$ cat src/rtl/thor2023_tlb_pkg.sv
// Shared TLB definitions: command/state encodings and entry field positions,
// used by the maintenance sequencer and the lookup stage.
package thor2023_tlb_pkg;

  localparam int TLB_ENTRIES = 1024;
  localparam int TLB_WIDTH   = 128;
  localparam int TLB_ASID_W  = 12;

  localparam int V_BIT    = TLB_WIDTH - 1;
  localparam int ASID_MSB = TLB_WIDTH - 2;
  localparam int ASID_LSB = TLB_WIDTH - 1 - TLB_ASID_W;

  typedef enum logic [1:0] {
    CMD_WRITE    = 2'd0,
    CMD_READ     = 2'd1,
    CMD_INVALL   = 2'd2,
    CMD_INV_ASID = 2'd3
  } tlb_cmd_t;

  typedef logic [2:0] tlb_state_t;

  localparam tlb_state_t ST_CLEAR    = 3'd0;
  localparam tlb_state_t ST_IDLE     = 3'd1;
  localparam tlb_state_t ST_WR       = 3'd2;
  localparam tlb_state_t ST_RD       = 3'd3;
  localparam tlb_state_t ST_RDW      = 3'd4;
  localparam tlb_state_t ST_SCAN_RD  = 3'd5;
  localparam tlb_state_t ST_SCAN_CHK = 3'd6;
  localparam tlb_state_t ST_FIN      = 3'd7;

endpackage

$ cat src/rtl/thor2023_tlb_maint_if.sv
// Command/response channel between the CSR/miss-handler path (master) and the
// TLB maintenance sequencer (slave).
interface thor2023_tlb_maint_if #(
  parameter int LOG_ENTRIES = 10,
  parameter int WIDTH       = 128,
  parameter int ASID_W      = 12
);
  import thor2023_tlb_pkg::*;

  logic                   req_valid;
  logic                   req_ready;
  tlb_cmd_t               req_cmd;
  logic [LOG_ENTRIES-1:0] req_idx;
  logic [ASID_W-1:0]      req_asid;
  logic [WIDTH-1:0]       req_wdata;
  logic                   resp_valid;
  logic [WIDTH-1:0]       resp_data;
  logic                   done;
  logic                   busy;

  modport master (
    output req_valid, req_cmd, req_idx, req_asid, req_wdata,
    input  req_ready, resp_valid, resp_data, done, busy
  );

  modport slave (
    input  req_valid, req_cmd, req_idx, req_asid, req_wdata,
    output req_ready, resp_valid, resp_data, done, busy
  );

endinterface

$ cat src/rtl/thor2023_tlb_maint.sv
// TLB maintenance sequencer: owns RAM port B, clears the TLB after reset and
// serves write/read/invalidate-all/invalidate-by-ASID commands.
module thor2023_tlb_maint
  import thor2023_tlb_pkg::*;
#(
  parameter int  ENTRIES     = TLB_ENTRIES,
  parameter int  WIDTH       = TLB_WIDTH,
  parameter int  ASID_W      = TLB_ASID_W,
  localparam int LOG_ENTRIES = $clog2(ENTRIES)
) (
  input  logic                   clk,
  input  logic                   rst,
  thor2023_tlb_maint_if.slave    req_if,
  output logic                   tlb_enb,
  output logic                   tlb_web,
  output logic [LOG_ENTRIES-1:0] tlb_addrb,
  output logic [WIDTH-1:0]       tlb_dinb,
  input  logic [WIDTH-1:0]       tlb_doutb
);

  localparam int F_V    = WIDTH - 1;
  localparam int F_AMSB = WIDTH - 2;
  localparam int F_ALSB = WIDTH - 1 - ASID_W;
  localparam logic [LOG_ENTRIES-1:0] PTR_LAST = LOG_ENTRIES'(ENTRIES - 1);
  localparam logic [LOG_ENTRIES-1:0] PTR_ONE  = LOG_ENTRIES'(1);

  tlb_state_t             state_q, state_d;
  logic [LOG_ENTRIES-1:0] ptr_q, ptr_d;
  logic [WIDTH-1:0]       resp_data_q, resp_data_d;
  tlb_cmd_t               cmd_q;
  logic [LOG_ENTRIES-1:0] idx_q;
  logic [ASID_W-1:0]      asid_q;
  logic [WIDTH-1:0]       wdata_q;

  logic accept_s, ptr_last_s, hit_s, enb_s, web_s;

  // Status outputs are forced to their reset values while rst is held.
  assign req_if.req_ready  = (state_q == ST_IDLE) && !rst;
  assign req_if.done       = (state_q == ST_FIN) && !rst;
  assign req_if.resp_valid = (state_q == ST_FIN) && (cmd_q == CMD_READ) && !rst;
  assign req_if.busy       = (state_q != ST_IDLE) || rst;
  assign req_if.resp_data  = resp_data_q;

  assign accept_s   = req_if.req_valid && req_if.req_ready;
  assign ptr_last_s = (ptr_q == PTR_LAST);
  assign hit_s      = tlb_doutb[F_V] && (tlb_doutb[F_AMSB:F_ALSB] == asid_q);

  // Sequencer next-state, sweep pointer and read-response capture.
  always_comb begin
    state_d     = state_q;
    ptr_d       = ptr_q;
    resp_data_d = resp_data_q;
    case (state_q)
      ST_CLEAR: begin
        if (ptr_last_s) begin
          ptr_d   = '0;
          state_d = (cmd_q == CMD_INVALL) ? ST_FIN : ST_IDLE;
        end else begin
          ptr_d   = ptr_q + PTR_ONE;
        end
      end
      ST_IDLE: begin
        if (accept_s) begin
          case (req_if.req_cmd)
            CMD_WRITE:    state_d = ST_WR;
            CMD_READ:     state_d = ST_RD;
            CMD_INVALL: begin
              state_d = ST_CLEAR;
              ptr_d   = '0;
            end
            CMD_INV_ASID: begin
              state_d = ST_SCAN_RD;
              ptr_d   = '0;
            end
            default:      state_d = ST_IDLE;
          endcase
        end else begin
          state_d = ST_IDLE;
        end
      end
      ST_WR:      state_d = ST_FIN;
      ST_RD:      state_d = ST_RDW;
      ST_RDW: begin
        resp_data_d = tlb_doutb;
        state_d     = ST_FIN;
      end
      ST_SCAN_RD: state_d = ST_SCAN_CHK;
      // Scan cost is fixed per entry; a hit only adds a write in the same cycle.
      ST_SCAN_CHK: begin
        if (ptr_last_s) begin
          state_d = ST_FIN;
        end else begin
          ptr_d   = ptr_q + PTR_ONE;
          state_d = ST_SCAN_RD;
        end
      end
      ST_FIN:     state_d = ST_IDLE;
      default:    state_d = ST_CLEAR;
    endcase
  end

  // RAM port B drive decoded from state, pointer and the held request.
  always_comb begin
    enb_s     = 1'b0;
    web_s     = 1'b0;
    tlb_addrb = ptr_q;
    tlb_dinb  = '0;
    case (state_q)
      ST_CLEAR: begin
        enb_s = 1'b1;
        web_s = 1'b1;
      end
      ST_WR: begin
        enb_s     = 1'b1;
        web_s     = 1'b1;
        tlb_addrb = idx_q;
        tlb_dinb  = wdata_q;
      end
      ST_RD: begin
        enb_s     = 1'b1;
        tlb_addrb = idx_q;
      end
      ST_SCAN_RD: enb_s = 1'b1;
      ST_SCAN_CHK: begin
        if (hit_s) begin
          enb_s         = 1'b1;
          web_s         = 1'b1;
          tlb_dinb      = tlb_doutb;
          tlb_dinb[F_V] = 1'b0;
        end else begin
          enb_s = 1'b0;
        end
      end
      default: enb_s = 1'b0;
    endcase
  end

  assign tlb_enb = enb_s && !rst;
  assign tlb_web = web_s && !rst;

  // Sequencer state, sweep pointer and response data registers.
  always_ff @(posedge clk) begin
    if (rst) begin
      state_q     <= ST_CLEAR;
      ptr_q       <= '0;
      resp_data_q <= '0;
    end else begin
      state_q     <= state_d;
      ptr_q       <= ptr_d;
      resp_data_q <= resp_data_d;
    end
  end

  // Request fields held for the life of the accepted command.
  always_ff @(posedge clk) begin
    if (rst) begin
      cmd_q   <= CMD_WRITE;
      idx_q   <= '0;
      asid_q  <= '0;
      wdata_q <= '0;
    end else if (accept_s) begin
      cmd_q   <= req_if.req_cmd;
      idx_q   <= req_if.req_idx;
      asid_q  <= req_if.req_asid;
      wdata_q <= req_if.req_wdata;
    end
  end

endmodule

$ cat src/flat_wrapper.sv
// flat-port wrapper written by rule: the top's interface ports become plain ports
module thor2023_tlb_maint_flat import thor2023_tlb_pkg::*;
#(
  parameter int  ENTRIES     = TLB_ENTRIES,
  parameter int  WIDTH       = TLB_WIDTH,
  parameter int  ASID_W      = TLB_ASID_W,
  localparam int LOG_ENTRIES = $clog2(ENTRIES)
)
  (clk, rst, tlb_enb, tlb_web, tlb_addrb, tlb_dinb, tlb_doutb, req_if_req_valid, req_if_req_cmd, req_if_req_idx, req_if_req_asid, req_if_req_wdata, req_if_req_ready, req_if_resp_valid, req_if_resp_data, req_if_done, req_if_busy);
  thor2023_tlb_maint_if #(.LOG_ENTRIES((10)), .WIDTH(WIDTH), .ASID_W(ASID_W)) req_if_i ();
  input  logic clk;
  input  logic rst;
  output logic tlb_enb;
  output logic tlb_web;
  output logic [LOG_ENTRIES-1:0] tlb_addrb;
  output logic [WIDTH-1:0] tlb_dinb;
  input  logic [WIDTH-1:0] tlb_doutb;
  input wire logic [$bits(req_if_i.req_valid)-1:0] req_if_req_valid;
  input wire logic [$bits(req_if_i.req_cmd)-1:0] req_if_req_cmd;
  input wire logic [$bits(req_if_i.req_idx)-1:0] req_if_req_idx;
  input wire logic [$bits(req_if_i.req_asid)-1:0] req_if_req_asid;
  input wire logic [$bits(req_if_i.req_wdata)-1:0] req_if_req_wdata;
  output wire logic [$bits(req_if_i.req_ready)-1:0] req_if_req_ready;
  output wire logic [$bits(req_if_i.resp_valid)-1:0] req_if_resp_valid;
  output wire logic [$bits(req_if_i.resp_data)-1:0] req_if_resp_data;
  output wire logic [$bits(req_if_i.done)-1:0] req_if_done;
  output wire logic [$bits(req_if_i.busy)-1:0] req_if_busy;
  assign req_if_i.req_valid = req_if_req_valid;
  assign req_if_i.req_cmd = req_if_req_cmd;
  assign req_if_i.req_idx = req_if_req_idx;
  assign req_if_i.req_asid = req_if_req_asid;
  assign req_if_i.req_wdata = req_if_req_wdata;
  assign req_if_req_ready = req_if_i.req_ready;
  assign req_if_resp_valid = req_if_i.resp_valid;
  assign req_if_resp_data = req_if_i.resp_data;
  assign req_if_done = req_if_i.done;
  assign req_if_busy = req_if_i.busy;
  thor2023_tlb_maint #(.ENTRIES(ENTRIES), .WIDTH(WIDTH), .ASID_W(ASID_W)) u_core (.clk(clk), .rst(rst), .req_if(req_if_i), .tlb_enb(tlb_enb), .tlb_web(tlb_web), .tlb_addrb(tlb_addrb), .tlb_dinb(tlb_dinb), .tlb_doutb(tlb_doutb));
endmodule
$ cat config.mk
export PLATFORM = ihp-sg13g2
export DESIGN_NAME = thor2023_tlb_maint_flat
export DESIGN_NICKNAME = d
export VERILOG_FILES = /design/src/rtl/thor2023_tlb_pkg.sv /design/src/rtl/thor2023_tlb_maint_if.sv /design/src/rtl/thor2023_tlb_maint.sv /design/src/flat_wrapper.sv
export SDC_FILE = /design/constraint.sdc
export NUM_CORES = 1
export LEC_CHECK = 0
export BUFFER_PORTS_ARGS = -buffer_cell sg13g2_buf_2
export CORE_UTILIZATION = 40
export DETAILED_ROUTE_END_ITERATION = 8
export GPL_TIMING_DRIVEN = 0
export HOLD_SLACK_MARGIN = 0.05
export PLACE_DENSITY = 0.74
export SLEW_MARGIN = 40
export SYNTH_ARGS = -nofsm -noshare
export SYNTH_HDL_FRONTEND = slang
export SYNTH_SLANG_ARGS = --single-unit
$ cat constraint.sdc
create_clock -name clk -period 1.47 [get_ports clk]
set_input_delay 0.147 -clock clk [delete_from_list [all_inputs] [get_ports clk]]
set_output_delay 0.147 -clock clk [all_outputs]
set_load 0.01 [all_outputs]
# After elaboration in Yosys (flattened, before gate mapping)
# Cells that the tools add are included.
# word_totals
ff_bits	293
in_bits	283
output_inout_bits	272
word_cells	63
# op_classes
add_sub_neg	1
eq_ne	19
mux	17
n_reduce_logical	19
# ops
cell	n
$pmux W128 S2	1
$mux W127	1
$mux W10	5
$pmux W10 S3	1
$pmux W3 S7	1
$eq A12 B12 Y1	1
$eq A3 B3 Y1 const B	4
$pmux W3 S4	1
$add A10 B1 Y10 const B	1
$eq A10 B10 Y1 const B	1
$mux W3	3
$logic_and A1 B1 Y1	8
$reduce_or A2 Y1	4
$eq A2 B2 Y1 const B	3
$eq A3 B2 Y1 const B	2
$eq A2 B1 Y1 const B	2
$ne A2 B1 Y1 const B	2
$ne A2 B2 Y1 const B	2
$pmux W1 S2	2
$reduce_and A4 Y1	1
$reduce_or A4 Y1	1
$eq A3 B1 Y1 const B	1
$logic_not A3 Y1	1
$ne A3 B1 Y1 const B	1
other kinds (6)	6

# Depth between registers and ports, before layout
# Gate-level depths: netlist of the first run.
# logic_depth
ltp_word	5
ltp_mapped	9
ltp_nobuf	5

# Worst setup path after synthesis of the first run
# No wires, ideal clock.
# synth_timing
path_kind	register to output
from	register u_core.state_q[2]
to	output tlb_dinb[100]
arrival_time_ps	1063
path_slack_ps	260
stages_incl_launch_ff	9
path_cell_list	dfrbpq_1 -> buf_8 -> nand3b_1 -> nor4_2 -> nand4_1 -> buf_4 -> buf_16 -> buf_8 -> o21ai_1
# synth_via
elab_chain_len	2
word_cells_on_any_way	3
cone_classes	2 x eq/ne; 1 x mux
# synth_rtl
item	line	source
start, declared	thor2023_tlb_maint.sv:27	tlb_state_t state_q, state_d;
start signal, assigned	thor2023_tlb_maint.sv:148	state_q <= state_d;
$eq A3 B3 Y1 / $eq A3 B2 Y1 (equally long branches)	thor2023_tlb_maint.sv:108	case (state_q)
$pmux W128 S2 *	thor2023_tlb_maint.sv:108	
end, declared	flat_wrapper.sv:16	output logic [WIDTH-1:0] tlb_dinb;
# Mark *: on every way between the ends. The rest lies on a longest branch, timed or not.

# Worst setup path in the final report of the first run
# layout_timing
from	register u_core.asid_q[11]
to	output tlb_dinb[120]
# layout_via
elab_chain_len	4
# layout_rtl
item	line	source
start, declared	thor2023_tlb_maint.sv:32	logic [ASID_W-1:0] asid_q;
start signal, assigned	thor2023_tlb_maint.sv:164	asid_q <= req_if.req_asid;
$eq A12 B12 Y1	thor2023_tlb_maint.sv:46	assign hit_s = tlb_doutb[F_V] && (tlb_doutb[F_AMSB:F_ALSB] == asid_q);
$logic_and A1 B1 Y1	thor2023_tlb_maint.sv:46	
$mux W127	thor2023_tlb_maint.sv:125	if (hit_s) begin
$pmux W128 S2	thor2023_tlb_maint.sv:108	
# Every way passes these cells.

==> results of run 1 <==
==> layout by cell type (no fill, tap or decap), drive strengths merged, types with 5 or more instances in the layout <==
master,count
nand2,700
nor3,7
a21oi,145
mux2,11
dlygate4sd3,281
tiehi,293
inv,140
dfrbpq,293
buf,934
xnor2,9
o21ai,280
a221oi,5
nand2b,5
nor2,10
nand3,7
nand4,5
==> layer usage <==
metal,up-vias,global-route usage (%),routed length [µm],part of all wire (%)
Metal4,19,1.68,9390,9.2
Metal5,-,0,144,0.14
Metal1,8393,-,-,-
Metal2,8668,36.8,53500,52
Metal3,1112,19.9,39100,38
==> cell families (layout without fill, tap and decap cells) <==
logic type             Yosys count  after routing  synth area share [%]
AO/OA/AOI/OAI                  437            437                  14.9
buffers and inverters          275           1355                  9.69
AND/OR/NAND/NOR                752            752                  20.8
XOR/XNOR                        13             13                 0.699
other                            1            293                0.0269
flip-flops                     293            293                  53.2
multiplexers                    11             11                 0.746
==> critical path: cells and delay by family (launching register included) <==
family                 cells  cell delay [ns]
flip-flops                 1             0.19
AO/OA/AOI/OAI              1             0.11
AND/OR/NAND/NOR            3             0.40
buffers and inverters      8             0.72
XOR/XNOR                   1             0.09
==> registers in the layout (all words and copies together), names as in the netlist <==
name                     cells
u_core.req_if.resp_data    128
u_core.wdata_q             128
u_core.asid_q               12
u_core.idx_q                10
u_core.ptr_q                10
u_core.state_q               3
u_core.cmd_q                 2
==> worst max-delay path by stage <==
stage | from | end | slack, ns | cells past startpoint
3_3_place_gp | u_core.state_q[2] | tlb_dinb[52] | -0.13 | 9
2_1_floorplan | u_core.state_q[2] | tlb_dinb[100] | 0.26 | 8
3_5_place_dp | u_core.state_q[2] | tlb_dinb[52] | -1.09 | 12
4_1_cts | u_core.state_q[2] | tlb_dinb[52] | -0.45 | 12
6_report | u_core.asid_q[11] | tlb_dinb[120] | -0.50 | 13
5_1_grt | u_core.asid_q[11] | tlb_dinb[123] | -0.62 | 13
==> power breakdown <==
part           internal (mW)  switching, mW
registers               10.8        0.00284
logic                  0.662          0.512
clock network           4.44           2.47
total                   15.9           2.99
==> per-stage QoR <==
step	power, mW	cell area [µm²]	util, %	setup slack [ns]
6_report	18.9	46300	69.4	-0.502
5_1_grt	19.2	46300	69.4	-0.617
4_1_cts	18.8	43400	65.2	-0.451
3_5_place_dp	11.5	35000	52.6	-1.09
3_3_place_gp	11.5	34100	51.2	-0.127
2_1_floorplan	11.1	29100	-	0.260
==> cell type report <==
class,count,area (µm²)
tie cells,293,2130
plain buffers,126,2510
inverters,140,769
fillers,2819,20400
multi-input cells,1213,10400
clock buffers,50,2050
repair buffers,1039,14000
flip-flops and latches,293,14400
==> cells in the mapped netlist <==
cell,number,area (µm²)
inv_1,140,762
or3_1,1,12.7
and2_1,4,36.3
nand3b_1,2,25.4
nor4_2,1,21.8
nor2b_1,1,9.07
nor2_2,1,10.9
buf_8,43,1010
a22oi_1,3,32.5
and4_1,1,14.5
mux2_1,10,181
buf_4,8,116
a21o_1,4,50.8
or2_2,2,21.8
nor3_2,1,16.3
xor2_1,4,58.1
and3_1,4,50.8
buf_2,41,372
nand3_1,7,63.5
nor3_1,6,54.4
xnor2_1,9,131
nand2_1,700,5080
a221oi_1,5,72.6
dfrbpq_1,293,14400
a21oi_2,1,14.5
buf_16,1,45.4
o21ai_1,280,2540
mux2_2,1,20.0
a21oi_1,144,1310
nand2b_1,5,45.4
nand4_1,5,54.4
or2_1,2,18.1
nor2_1,9,65.3
tiehi,1,7.26
buf_1,42,305
==> timing repair <==
action	4_1_cts	5_1_grt
hold buffers	281	0
setup endpoints to repair	414	385
resized for setup	231	301
endpoints found under the hold margin	280	0
pin swaps	32	116
setup buffers	35	46
==> results.sh, run 1 <==
export IMPL_r2r_cells=15
export IMPL_via_per_inst=5.77
export IMPL_numClockSinks=293
export IMPL_hold_viol_final=0
export IMPL_syn_area_per_cell_um2=15.1
export IMPL_final_nets=3435
export IMPL_track_usage_pct=14.1
export IMPL_cts_tree="done"
export IMPL_vias=18200
export IMPL_nWellTaps=0
export IMPL_ios=555
export IMPL_skew_ns=0.0118
export IMPL_worst_ep_arrival_time_ns=1.82
export IMPL_grt_overflow=0
export IMPL_htreeDepth=3
export IMPL_numCtsBuffers=46
export IMPL_start_util_pct=40.5
export IMPL_min_from="rst"
export IMPL_slew_headroom_pct=85.1
export IMPL_cp_cell_sequence="xnor2_1 -> nand4_1 -> nor2_1 -> nand4_1 -> buf_4 -> buf_8 -> buf_16 -> buf_16 -> buf_16 -> buf_1 -> buf_8 -> o21ai_1 -> buf_2"
export IMPL_first_global_vias=17200
export IMPL_worstMarginPinSlew_ns=0.373
export IMPL_layout_setup_ws_ns=-0.502
export IMPL_cellLeakagePower_nw=1790
export IMPL_fmax_mhz=507
export IMPL_drv_fanout=0
export IMPL_ir_drop_mv=14.2
export IMPL_wirelength_um=102000
export IMPL_die_area_um2=86900
export IMPL_layout_drive_gt1_share_pct=30.6
export IMPL_drt_iter0_drc=1567
export IMPL_die_h_um=295
export IMPL_end_kind="output pin"
export IMPL_synth_cells=1782
export IMPL_clk_pin_slew_worst_paths_ns=0.03
export IMPL_status="finished with violations"
export IMPL_fin_crit_ns=1.97
export IMPL_num_rows=68
export IMPL_worstPathMaxFanout=2
export IMPL_place_inst=2754
export IMPL_dp_hpwl_um=71200
export IMPL_rsz0062_at_grt="true"
export IMPL_r2r_start="u_core.state_q[2]"
export IMPL_min_delay_path_class="in2reg"
export IMPL_ys_ff_latch=293
export IMPL_postRouteAntennaNets=0
export IMPL_maxCapViolations=0
export IMPL_core_area_um2=66600
export IMPL_finalNonFillerCells=3154
export IMPL_crit_required_ns=1.32
export IMPL_finalSetupViolCount=190
export IMPL_violations="negative setup slack"
export IMPL_die_w_um=295
export IMPL_firstDrtPassIters=5
export IMPL_holdPathEnd="u_core.req_if.resp_data[91]"
export IMPL_timing_final_crit_share_pct=134
export IMPL_grt_pass1_wl_um=139000
export IMPL_clk_latency_ns=0.31
export IMPL_critPathMostFrequentCell="buf_16"
export IMPL_avgRoutedWirePerCell_um=32.4
export IMPL_r2r_slack_ns=-0.07
export IMPL_clock_path_buffers=3
export IMPL_drc_errors=0
export IMPL_critPathLaunchType="register"
export IMPL_hold_depth=3
export IMPL_ys_warn_count=1
export IMPL_place_congestion=0.594
export IMPL_hold_ws_ns=0.117
export IMPL_syn_area_um2=27000
export IMPL_antenna_found_initial=0
export IMPL_ys_types=35
export IMPL_ys_seq_area_share_pct=53.2
export IMPL_report_final_slew_viol_count=0
export IMPL_antenna_cells=0
export IMPL_critPathSlowestCell="dfrbpq_2"
export IMPL_syn_to_final_growth_pct=71.5
export IMPL_port_buffers=553
export IMPL_worstSetupPathType="reg2out"
export IMPL_powerDensity_nw_per_um2=408
export IMPL_root_buffer="buf_8"
export IMPL_grt_max_degree=9
export IMPL_max_stage_delay_ns=0.19
export IMPL_setup_tns_ns=-48.60
export IMPL_worstReg2RegEnd="u_core.wdata_q[45]"
No activity file was read; power rests on OpenSTA's default activity.
==> run 2, diff against run 1 <==
--- a/config.mk
+++ b/config.mk
@@ -5,12 +5,12 @@
 export SDC_FILE = /design/constraint.sdc
 export NUM_CORES = 1
 export LEC_CHECK = 0
+export ABC_AREA = 1
 export BUFFER_PORTS_ARGS = -buffer_cell sg13g2_buf_2
 export CORE_UTILIZATION = 40
 export DETAILED_ROUTE_END_ITERATION = 8
-export GPL_TIMING_DRIVEN = 0
 export HOLD_SLACK_MARGIN = 0.05
-export PLACE_DENSITY = 0.74
+export PLACE_DENSITY = 0.75
 export SLEW_MARGIN = 40
 export SYNTH_ARGS = -nofsm -noshare
 export SYNTH_HDL_FRONTEND = slang
==> run 2 against run 1 <==
  * The flow still finishes with violations (negative setup slack)
  * Sequential cell count did not move
  * Clock power fell by 0.9%
  * Wire length fell by 13%
  * Core utilization fell by 3.7 points
  * Maximum frequency rose by 11%
  * Power fell by 0.45%
  * Setup slack improved by 0.19 ns
  * Clock skew fell by 0.0046 ns
  * Critical path type unchanged
  * Critical endpoint is now tlb_dinb[34]
  * Largest cell class is now registers
==> results.sh, run 2 <==
export IMPL_status="finished with violations"
export IMPL_violations="negative setup slack"
export IMPL_place_area_um2=34300
export IMPL_via_per_inst=5.75
export IMPL_final_area_um2=41500
export IMPL_crit_required_ns=1.32
export IMPL_worstMarginPinSlew_ns=0.217
export IMPL_num_rows=66
export IMPL_switching_share_pct=15.7
export IMPL_drt_iter0_drc=1690
export IMPL_cellLeakagePower_nw=1750
export IMPL_critPathTopFamily="simple AND/OR/NAND/NOR gates"
export IMPL_layout_drive_gt1_share_pct=27.4
export IMPL_ys_warn_count=1
export IMPL_share_comb_of_total_power_pct=6.1
export IMPL_final_common_cell="buf_2"
export IMPL_worst_ep_arrival_time_ns=1.63
export IMPL_ys_seq_area_share_pct=55.9
export IMPL_r2r_cells=11
export IMPL_place_congestion=0.623
export IMPL_crit_path_start="u_core.asid_q[8]"
export IMPL_dp_hpwl_um=62200
export IMPL_cts_tree="done"
export IMPL_clock_path_buffers=3
export IMPL_power_frac_seq_pct=57.5
export IMPL_slew_headroom_pct=91.4
export IMPL_rsz0062_at_grt="true"
export IMPL_min_delay_path_class="in2reg"
export IMPL_synthTopCellsByArea="dfrbpq_1 56%, o21ai_1 15%, a21oi_1 9.6%"
export IMPL_first_global_vias=16300
export IMPL_clkPwrFrac_pct=36.4
export IMPL_critPathBufInv=4
export IMPL_layout_setup_ws_ns=-0.310
export IMPL_avgRoutedWirePerCell_um=29.5
export IMPL_final_nets=3293
export IMPL_layout_common_cells="591 x buf_2, 411 x o21ai_1, 308 x inv_1"
export IMPL_critPathLaunchType="register"
export IMPL_vias=17300
export IMPL_fin_crit_ns=1.78
export IMPL_skew_ns=0.00722
export IMPL_netlist_top_cell_by_area="dfrbpq_1"
export IMPL_fmax_mhz=562
export IMPL_syn_area_um2=25700
export IMPL_numCtsBuffers=46
export IMPL_htreeDepth=3
export IMPL_ys_ff_latch=293
export IMPL_timing_final_crit_share_pct=121
export IMPL_synthTopCellsByCount="411 x o21ai_1, 312 x inv_1, 293 x dfrbpq_1"
export IMPL_grt_pass1_wl_um=125000
export IMPL_worstReg2RegEnd="u_core.wdata_q[58]"
export IMPL_ir_drop_mv=19.8
export IMPL_crit_end="tlb_dinb[34]"
export IMPL_critPathSlowestCell="dfrbpq_1"
export IMPL_synth_top_area_share_pct=55.9
export IMPL_wirelength_um=88700
export IMPL_numClockSinks=293
export IMPL_end_kind="output pin"
export IMPL_report_final_slew_viol_count=0
export IMPL_postRouteAntennaNets=0
export IMPL_synth_main_ff_cell="dfrbpq_1"
export IMPL_p_sw_mw=2.95
export IMPL_ios=555
export IMPL_r2r_start="u_core.state_q[1]"
export IMPL_worstPathMaxFanout=8
export IMPL_antenna_found_initial=0
export IMPL_die_area_um2=83200
export IMPL_p_int_mw=15.9
export IMPL_max_stage_delay_ns=0.20
export IMPL_finalSetupViolCount=129
export IMPL_clk_latency_ns=0.31
export IMPL_start_util_pct=40.7
export IMPL_core_area_um2=63100
export IMPL_maxCapViolations=0
export IMPL_place_inst=2696
export IMPL_cp_depth=10
export IMPL_cp_cell_sequence="nor2_1 -> nor4_2 -> nand4_1 -> nor2_2 -> buf_8 -> buf_16 -> buf_1 -> nand2_2 -> o21ai_1 -> buf_2"
export IMPL_port_buffers=554
export IMPL_r2r_slack_ns=0.04
export IMPL_die_h_um=288
export IMPL_clk_pin_slew_worst_paths_ns=0.03
export IMPL_synth_most_common_cell="o21ai_1"
export IMPL_root_buffer="buf_8"
export IMPL_nWellTaps=0
export IMPL_setup_tns_ns=-26.99
export IMPL_powerDensity_nw_per_um2=453
export IMPL_syn_area_per_cell_um2=15.0
export IMPL_antenna_cells=0
export IMPL_worstSetupPathType="reg2out"
export IMPL_firstDrtPassIters=5
export IMPL_hold_viol_final=0
export IMPL_grt_max_degree=9
export IMPL_drc_errors=0
export IMPL_synth_cells=1709
export IMPL_syn_to_final_growth_pct=61.6
export IMPL_ys_types=31
export IMPL_track_usage_pct=12.9
export IMPL_grt_overflow=0
export IMPL_finalNonFillerCells=3012
export IMPL_drv_fanout=0
export IMPL_die_w_um=288
[run 2: final cells by class]
type | instances | area [µm²]
fill | 2855 | 21600
sequential | 293 | 14400
timing repair buffer | 1090 | 12300
multi-input combinational | 972 | 8930
tie | 293 | 2130
clock buffer | 50 | 2050
inverter | 314 | 1730
[run 2: what timing repair did]
| item | CTS | global route |
|---|---|---|
| gates resized for setup | 112 | 64 |
| setup buffers | 12 | 27 |
| hold buffers | 217 | 13 |
| hold endpoints to repair | 217 | 13 |
| pin swaps | 7 | 12 |
| endpoints found under the setup margin | 133 | 223 |
[run 2: cell families after synthesis]
family | count (synthesis) | synth area share [%]
simple gates | 280 | 8.69
compound gates | 688 | 24.4
other cells | 1 | 0.0283
xor+xnor | 4 | 0.226
flops | 293 | 55.9
buf+inv | 443 | 10.8
[run 2: power groups by stage]
stage	Sequential (mW)	Clock [mW]	Combinational [mW]
floorplan	10.9	0	0.255
global placement	10.9	0	0.653
detailed placement	10.9	0	0.667
CTS	10.8	6.87	1.04
global route	10.8	7.17	1.22
finish	10.8	6.85	1.15
[run 2: worst min-delay path by stage]
stage,start,to,depth (start not counted)
final,req_if_req_wdata[29],u_core.wdata_q[29],3
after global routing,tlb_doutb[79],u_core.req_if.resp_data[79],3
after CTS,tlb_doutb[100],u_core.req_if.resp_data[100],3
after detailed placement,u_core.req_if.resp_data[98],u_core.req_if.resp_data[98],2
after global placement,u_core.req_if.resp_data[87],u_core.req_if.resp_data[87],2
after floorplan,req_if_req_wdata[127],u_core.wdata_q[127],2
[run 2: routing by layer]
layer   wire (µm)  GRT usage [%]
Metal2      46100           33.6
Metal3      35000           18.6
Metal4       7490          0.927
Metal5        140              0
[run 2: metrics by stage]
stage          hold slack, ns  total power [mW]  worst slack (ns)  util (%)
3_3_place_gp            0.274              11.6           -0.0131      54.3
4_1_cts                0.0502              18.7            -0.287      64.5
3_5_place_dp            0.278              11.6           -0.0365      54.3
6_report               0.0813              18.8            -0.310      65.8
5_1_grt                0.0509              19.2            -0.457      65.8
2_1_floorplan           0.257              11.2             0.242         -
[run 2: worst reg2reg max path, stage by stage, from the launching register on]
cell	delay, ns
dfrbpq_1	0.18
buf_2	0.11
nor2_2	0.07
nand2_2	0.08
nor2_2	0.12
nand2_2	0.12
buf_8	0.14
buf_4	0.09
buf_2	0.09
buf_2	0.12
o21ai_1	0.13
a21oi_1	0.06
